[config.mk]
export PLATFORM = ihp-sg13g2
export DESIGN_NAME = uart_tx_arbiter
export DESIGN_NICKNAME = d
export VERILOG_FILES = /design/src/rtl/uart_tx_arbiter.sv
export SDC_FILE = /design/constraint.sdc
export NUM_CORES = 1
export LEC_CHECK = 0
export BUFFER_PORTS_ARGS = -buffer_cell sg13g2_buf_4
export CAP_MARGIN = 20
export CELL_PAD_IN_SITES_DETAIL_PLACEMENT = 1
export CELL_PAD_IN_SITES_GLOBAL_PLACEMENT = 2
export CORE_UTILIZATION = 22
export DETAILED_ROUTE_END_ITERATION = 7
export GPL_TIMING_DRIVEN = 0
export PLACE_DENSITY_LB_ADDON = 0.05
export SLEW_MARGIN = 15
export SYNTH_ARGS = -nofsm -noshare
export SYNTH_HDL_FRONTEND = slang
export SYNTH_SLANG_ARGS = --single-unit
[constraint.sdc]
create_clock -name clk -period 1.3 [get_ports clk]
set_clock_uncertainty 0.15 [all_clocks]
set_input_delay 0.39 -clock clk [delete_from_list [all_inputs] [get_ports clk]]
set_output_delay 0.39 -clock clk [all_outputs]
set_load 0.02 [all_outputs]
[src/rtl/uart_tx_arbiter.sv]
// Round-robin, message-locked arbiter sharing one byte-wide UART TX engine among NUM_REQ sources.
// Optional stall timeout is compiled in with `define UART_ARB_TIMEOUT_EN.
module uart_tx_arbiter #(
    parameter int unsigned NUM_REQ        = 3,
    parameter int unsigned TIMEOUT_CYCLES = 65535
) (
    input  logic                   clk,
    input  logic                   rst_n,
    input  logic [NUM_REQ-1:0]     req_valid,
    input  logic [8*NUM_REQ-1:0]   req_data,
    input  logic [NUM_REQ-1:0]     req_last,
    output logic [NUM_REQ-1:0]     req_ready,
    output logic                   tx_valid,
    output logic [7:0]             tx_data,
    input  logic                   tx_ready,
    output logic [NUM_REQ-1:0]     grant,
    output logic                   busy,
    output logic                   timeout
);

    localparam int unsigned PTR_W = (NUM_REQ > 1) ? $clog2(NUM_REQ) : 1;
    localparam int unsigned CNT_W = 17;

    typedef enum logic {
        S_IDLE,
        S_XFER
    } state_e;

    state_e               state_q, state_d;
    logic [NUM_REQ-1:0]   grant_q, grant_d;
    logic [PTR_W-1:0]     owner_q, owner_d;
    logic [PTR_W-1:0]     rr_ptr_q, rr_ptr_d;

    logic [7:0]           src_byte [NUM_REQ];
    logic                 own_valid;
    logic                 own_last;
    logic                 xfer_fire;
    logic                 any_req;
    logic [PTR_W-1:0]     pick_idx;
    int unsigned          cand;
    logic                 stall_hit;

    for (genvar i = 0; i < NUM_REQ; i++) begin : g_bytes
        assign src_byte[i] = req_data[8*i +: 8];
    end

    // Datapath is steered combinationally by the registered owner.
    always_comb begin
        busy      = (state_q == S_XFER);
        grant     = grant_q;
        own_valid = req_valid[owner_q];
        own_last  = req_last[owner_q];
        tx_valid  = busy && own_valid;
        tx_data   = busy ? src_byte[owner_q] : 8'h00;
        req_ready = '0;
        if (busy) begin
            req_ready[owner_q] = tx_ready;
        end
        xfer_fire = tx_valid && tx_ready;
    end

    // First requester after rr_ptr, wrapping; highest-priority candidate is applied last.
    always_comb begin
        any_req  = |req_valid;
        pick_idx = '0;
        cand     = 0;
        for (int i = NUM_REQ; i >= 1; i--) begin
            cand = (32'(rr_ptr_q) + 32'(i)) % NUM_REQ;
            if (req_valid[PTR_W'(cand)]) begin
                pick_idx = PTR_W'(cand);
            end
        end
    end

    always_comb begin
        state_d  = state_q;
        grant_d  = grant_q;
        owner_d  = owner_q;
        rr_ptr_d = rr_ptr_q;
        case (state_q)
            S_IDLE: begin
                if (any_req) begin
                    owner_d           = pick_idx;
                    grant_d           = '0;
                    grant_d[pick_idx] = 1'b1;
                    state_d           = S_XFER;
                end
            end
            S_XFER: begin
                if ((xfer_fire && own_last) || stall_hit) begin
                    rr_ptr_d = owner_q;
                    grant_d  = '0;
                    state_d  = S_IDLE;
                end
            end
            default: begin
                state_d = S_IDLE;
                grant_d = '0;
            end
        endcase
    end

    always_ff @(posedge clk or negedge rst_n) begin
        if (!rst_n) begin
            state_q  <= S_IDLE;
            grant_q  <= '0;
            owner_q  <= '0;
            rr_ptr_q <= PTR_W'(NUM_REQ - 1);
        end else begin
            state_q  <= state_d;
            grant_q  <= grant_d;
            owner_q  <= owner_d;
            rr_ptr_q <= rr_ptr_d;
        end
    end

`ifdef UART_ARB_TIMEOUT_EN
    logic [CNT_W-1:0] stall_q, stall_d;
    logic             timeout_q;

    assign stall_hit = busy && !own_valid && (stall_q == CNT_W'(TIMEOUT_CYCLES - 1));
    assign timeout   = timeout_q;

    // Only source-side silence counts; a TX-side stall with valid data holds the count.
    always_comb begin
        stall_d = stall_q;
        if (!busy || xfer_fire) begin
            stall_d = '0;
        end else if (!own_valid) begin
            stall_d = stall_q + CNT_W'(1);
        end
    end

    always_ff @(posedge clk or negedge rst_n) begin
        if (!rst_n) begin
            stall_q   <= '0;
            timeout_q <= 1'b0;
        end else begin
            stall_q   <= stall_d;
            timeout_q <= stall_hit;
        end
    end
`else
    logic unused_cfg;

    assign stall_hit  = 1'b0;
    assign timeout    = 1'b0;
    assign unused_cfg = ^{32'(TIMEOUT_CYCLES), 32'(CNT_W)};
`endif

endmodule
==> impl_results.md <==
- Synthesized cell area: 1246 um2
- Synth top cells by count: 13 x mux2_1, 10 x a22oi_1, 9 x nor2_1
- Final hold slack: 0.1576 ns
- Post-synthesis register bit count: 8
- Vias in the first global route: 871
- Sequential area share after synthesis: 31.45%
- Top FF cell, synth: dfrbpq_1
- N_taps: 0
- FF-to-FF setup slack: -0.03 ns
- Skew-Pair Late Insertion Delay: 0.16 ns
- Relative slew slack: 93.52%
- Worst-path cell chain: buf_16, buf_8, mux2_1, mux2_2, and2_1, buf_4
- Setup Crit Path Kind: register to primary output
- Buf/Inv on CP: 3
- Post-synth top area cell: dfrbpq_1
- Drc violations: 0
- Placer Congestion: 0.5057
- DR vias: 791
- Synth top area share: 31.45%
- Initial DRC count: 17
- Setup crit start kind: register
- Footprint of the multi-input gates: 791.1 um2
- Post-synthesis cell count: 85
- Final setup viols: 14
- GR Util Metal3: 6.511%
- Count leader, synth: mux2_1
- Core ar.: 5378 um2
- Peak per-stage delay on the critical path: 0.21 ns
- Area post-placement: 2010 um2
- Fraction of layout cells with a size suffix above 1: 52.94%
- Synth area leaders: dfrbpq_1 31%, mux2_1 19%, a22oi_1 8.7%
- Root Buffer: buf_4
- Max IR drop VDD: 7171 uV
- Crit share post-route: 116.1%
- Hold WC Path Type: register to register
- Row count: 19
- All-Layer GR Usage: 4.726%
- Least-Margin Pin Slew: 0.1625 ns
- Final instance area: 2351 um2
- Post-synthesis net count: 118
- Max-fanout violation count: 0
- CTS H-tree depth: 1
- Initial antenna violation count: 0
- Die area: 12160 um2
- Worst hold endpoint: grant[0]
- Failing checks: negative setup slack
- Leakage: 197.3 nW
- Final WL: 4067 um
- Delay-heaviest family, CP: multiplexers
- Global-route wire length before repair: 6264 um
- Largest net degree at the start of global routing: 9
- Worst-case clock buffer depth: 2
- Crit-path max FO: 4
- Chip Width: 110.3 um
- Top achievable clock speed: 662.4 MHz
- Outcome: finished with violations
- Metal4 Usage GRT: 0%
- Hold-critical path depth: 2
- Slowest-stage cell, CP: dfrbpq_2
- Sink Count: 8
- Critical Path Sink Type: primary output
- DP Wirelength: 3415 um
- Clock buffer count from CTS: 3
- GRT overflow: 0
- Starting Density: 23.18%
- Worst r2r dst: rr_ptr_q[0]
- IO Pins: 50
- Max-slew violations: 0
- CP required: 0.76 ns
- Clock-pin slew on the worst setup and hold paths: 0.04 ns
- Post-DRT Antenna Nets: 0
- Total Nets Final: 188
- TritonCTS clock tree: built
- Area Overhead vs Synth: 88.65%
- CP Data Arrival Time: 0.97 ns
- Final Hold Vio Count: 0
- Sequential Area: 395.5 um2
- Final core occ: 43.72%
- Initial DRT Pass Iterations: 3
- Metal2 usage: 13.30%
- Pwr per Cell Area: 879.7 nW/um2
- Clock period minus worst slack: 1.510 ns
- Final worst setup slack: -0.2096 ns
- Yosys warns: 1
- Vias/cell: 5.170
- Distinct cells, synth: 22
- Hold path start: grant[0]
- Grt peak-use layer: Metal2
- ANT cells: 0
- Die height: 110.3 um
- Worst-case reg-to-reg path depth: 8
- RSZ-0062 raised after global routing: yes
- Routed length per instance: 26.58 um
- Max Cap Viol: 0
- Port Buffers: 48
- Average cell area after synthesis: 14.66 um2
- Worst reg2reg startpoint: owner_q[0]
- Fillers: 393
-- layout by cell type (no fill, tap or decap), types with 3 or more instances in the layout --
| master | Yosys | final |
|---|---|---|
| buf_4 | 0 | 46 |
| mux2_1 | 13 | 13 |
| a22oi_1 | 10 | 10 |
| nor2_2 | 1 | 9 |
| buf_8 | 1 | 9 |
| buf_1 | 2 | 9 |
| nand2_1 | 8 | 7 |
| o21ai_1 | 6 | 6 |
| dfrbpq_1 | 8 | 6 |
| nor2b_1 | 5 | 5 |
| buf_2 | 0 | 5 |
| buf_16 | 1 | 3 |
| inv_1 | 5 | 3 |
| nor3_2 | 0 | 3 |
-- per-stage QoR --
step	power, mW	setup slack, ns	TNS, ns	std cells
floorplan	1.138	0.004797	0	85
global placement	1.563	-0.2601	-2.430	133
detailed placement	1.603	-0.5644	-6.422	138
CTS	2.024	-0.2683	-2.851	150
global route	2.194	-0.2583	-2.983	153
finish	2.069	-0.2096	-2.118	153
-- routing by layer --
layer	wire length [um]	vias up
Metal5	0	-
Metal1	-	442
Metal4	0	0
Metal2	2483	349
Metal3	1584	0
-- where the power goes --
group	internal, mW	total (mW)	switching, mW
Clock	0.0843	0.138	0.0535
Combinational	0.847	1.42	0.570
Sequential	0.464	0.513	0.0490
-- registers in the layout (all words and copies together) (netlist names) --
register	cells
grant	3
owner_q	2
rr_ptr_q	2
busy	1
-- cell families after synthesis --
group | synth area share (%)
other | 0.5824
buffers and inverters | 8.882
AO/OA/AOI/OAI | 14.53
AND/OR/NAND/NOR | 24.02
multiplexers | 20.53
flip-flops | 31.45
-- what timing repair did --
action	4_1_cts	5_1_grt
setup buffers	10	5
cloned	0	0
endpoints found under the setup margin	18	18
pin swaps	9	13
gates resized for setup	23	12
hold buffers	0	0
-- cell type report --
type,count,share of cell area (%)
Clock buffer,3,1.852
Timing Repair Buffer,66,42.82
Sequential cell,8,16.82
Buffer,3,3.241
Tie cell,1,0.3086
Multi-Input combinational cell,67,33.64
Inverter,5,1.312
-- how the worst max path moves through the flow --
stage	startpoint	end	slack (ns)	cells past startpoint
finish	owner_q[0]	tx_valid	-0.21	6
global route	owner_q[0]	tx_data[3]	-0.26	7
CTS	owner_q[0]	tx_data[5]	-0.27	8
detailed placement	owner_q[0]	tx_data[5]	-0.56	8
global placement	owner_q[1]	tx_data[2]	-0.26	5
floorplan	owner_q[0]	tx_data[2]	0.005	5
-- worst reg2reg max path, stage delays in order, from the launching register on --
cell and delay, ns:
dfrbpq_2 0.20, buf_16 0.08, buf_8 0.07, mux2_1 0.13, mux2_2 0.11, buf_2 0.08
and4_1 0.16, buf_8 0.09, mux2_1 0.15
No activity file was read; power rests on OpenSTA's default activity.
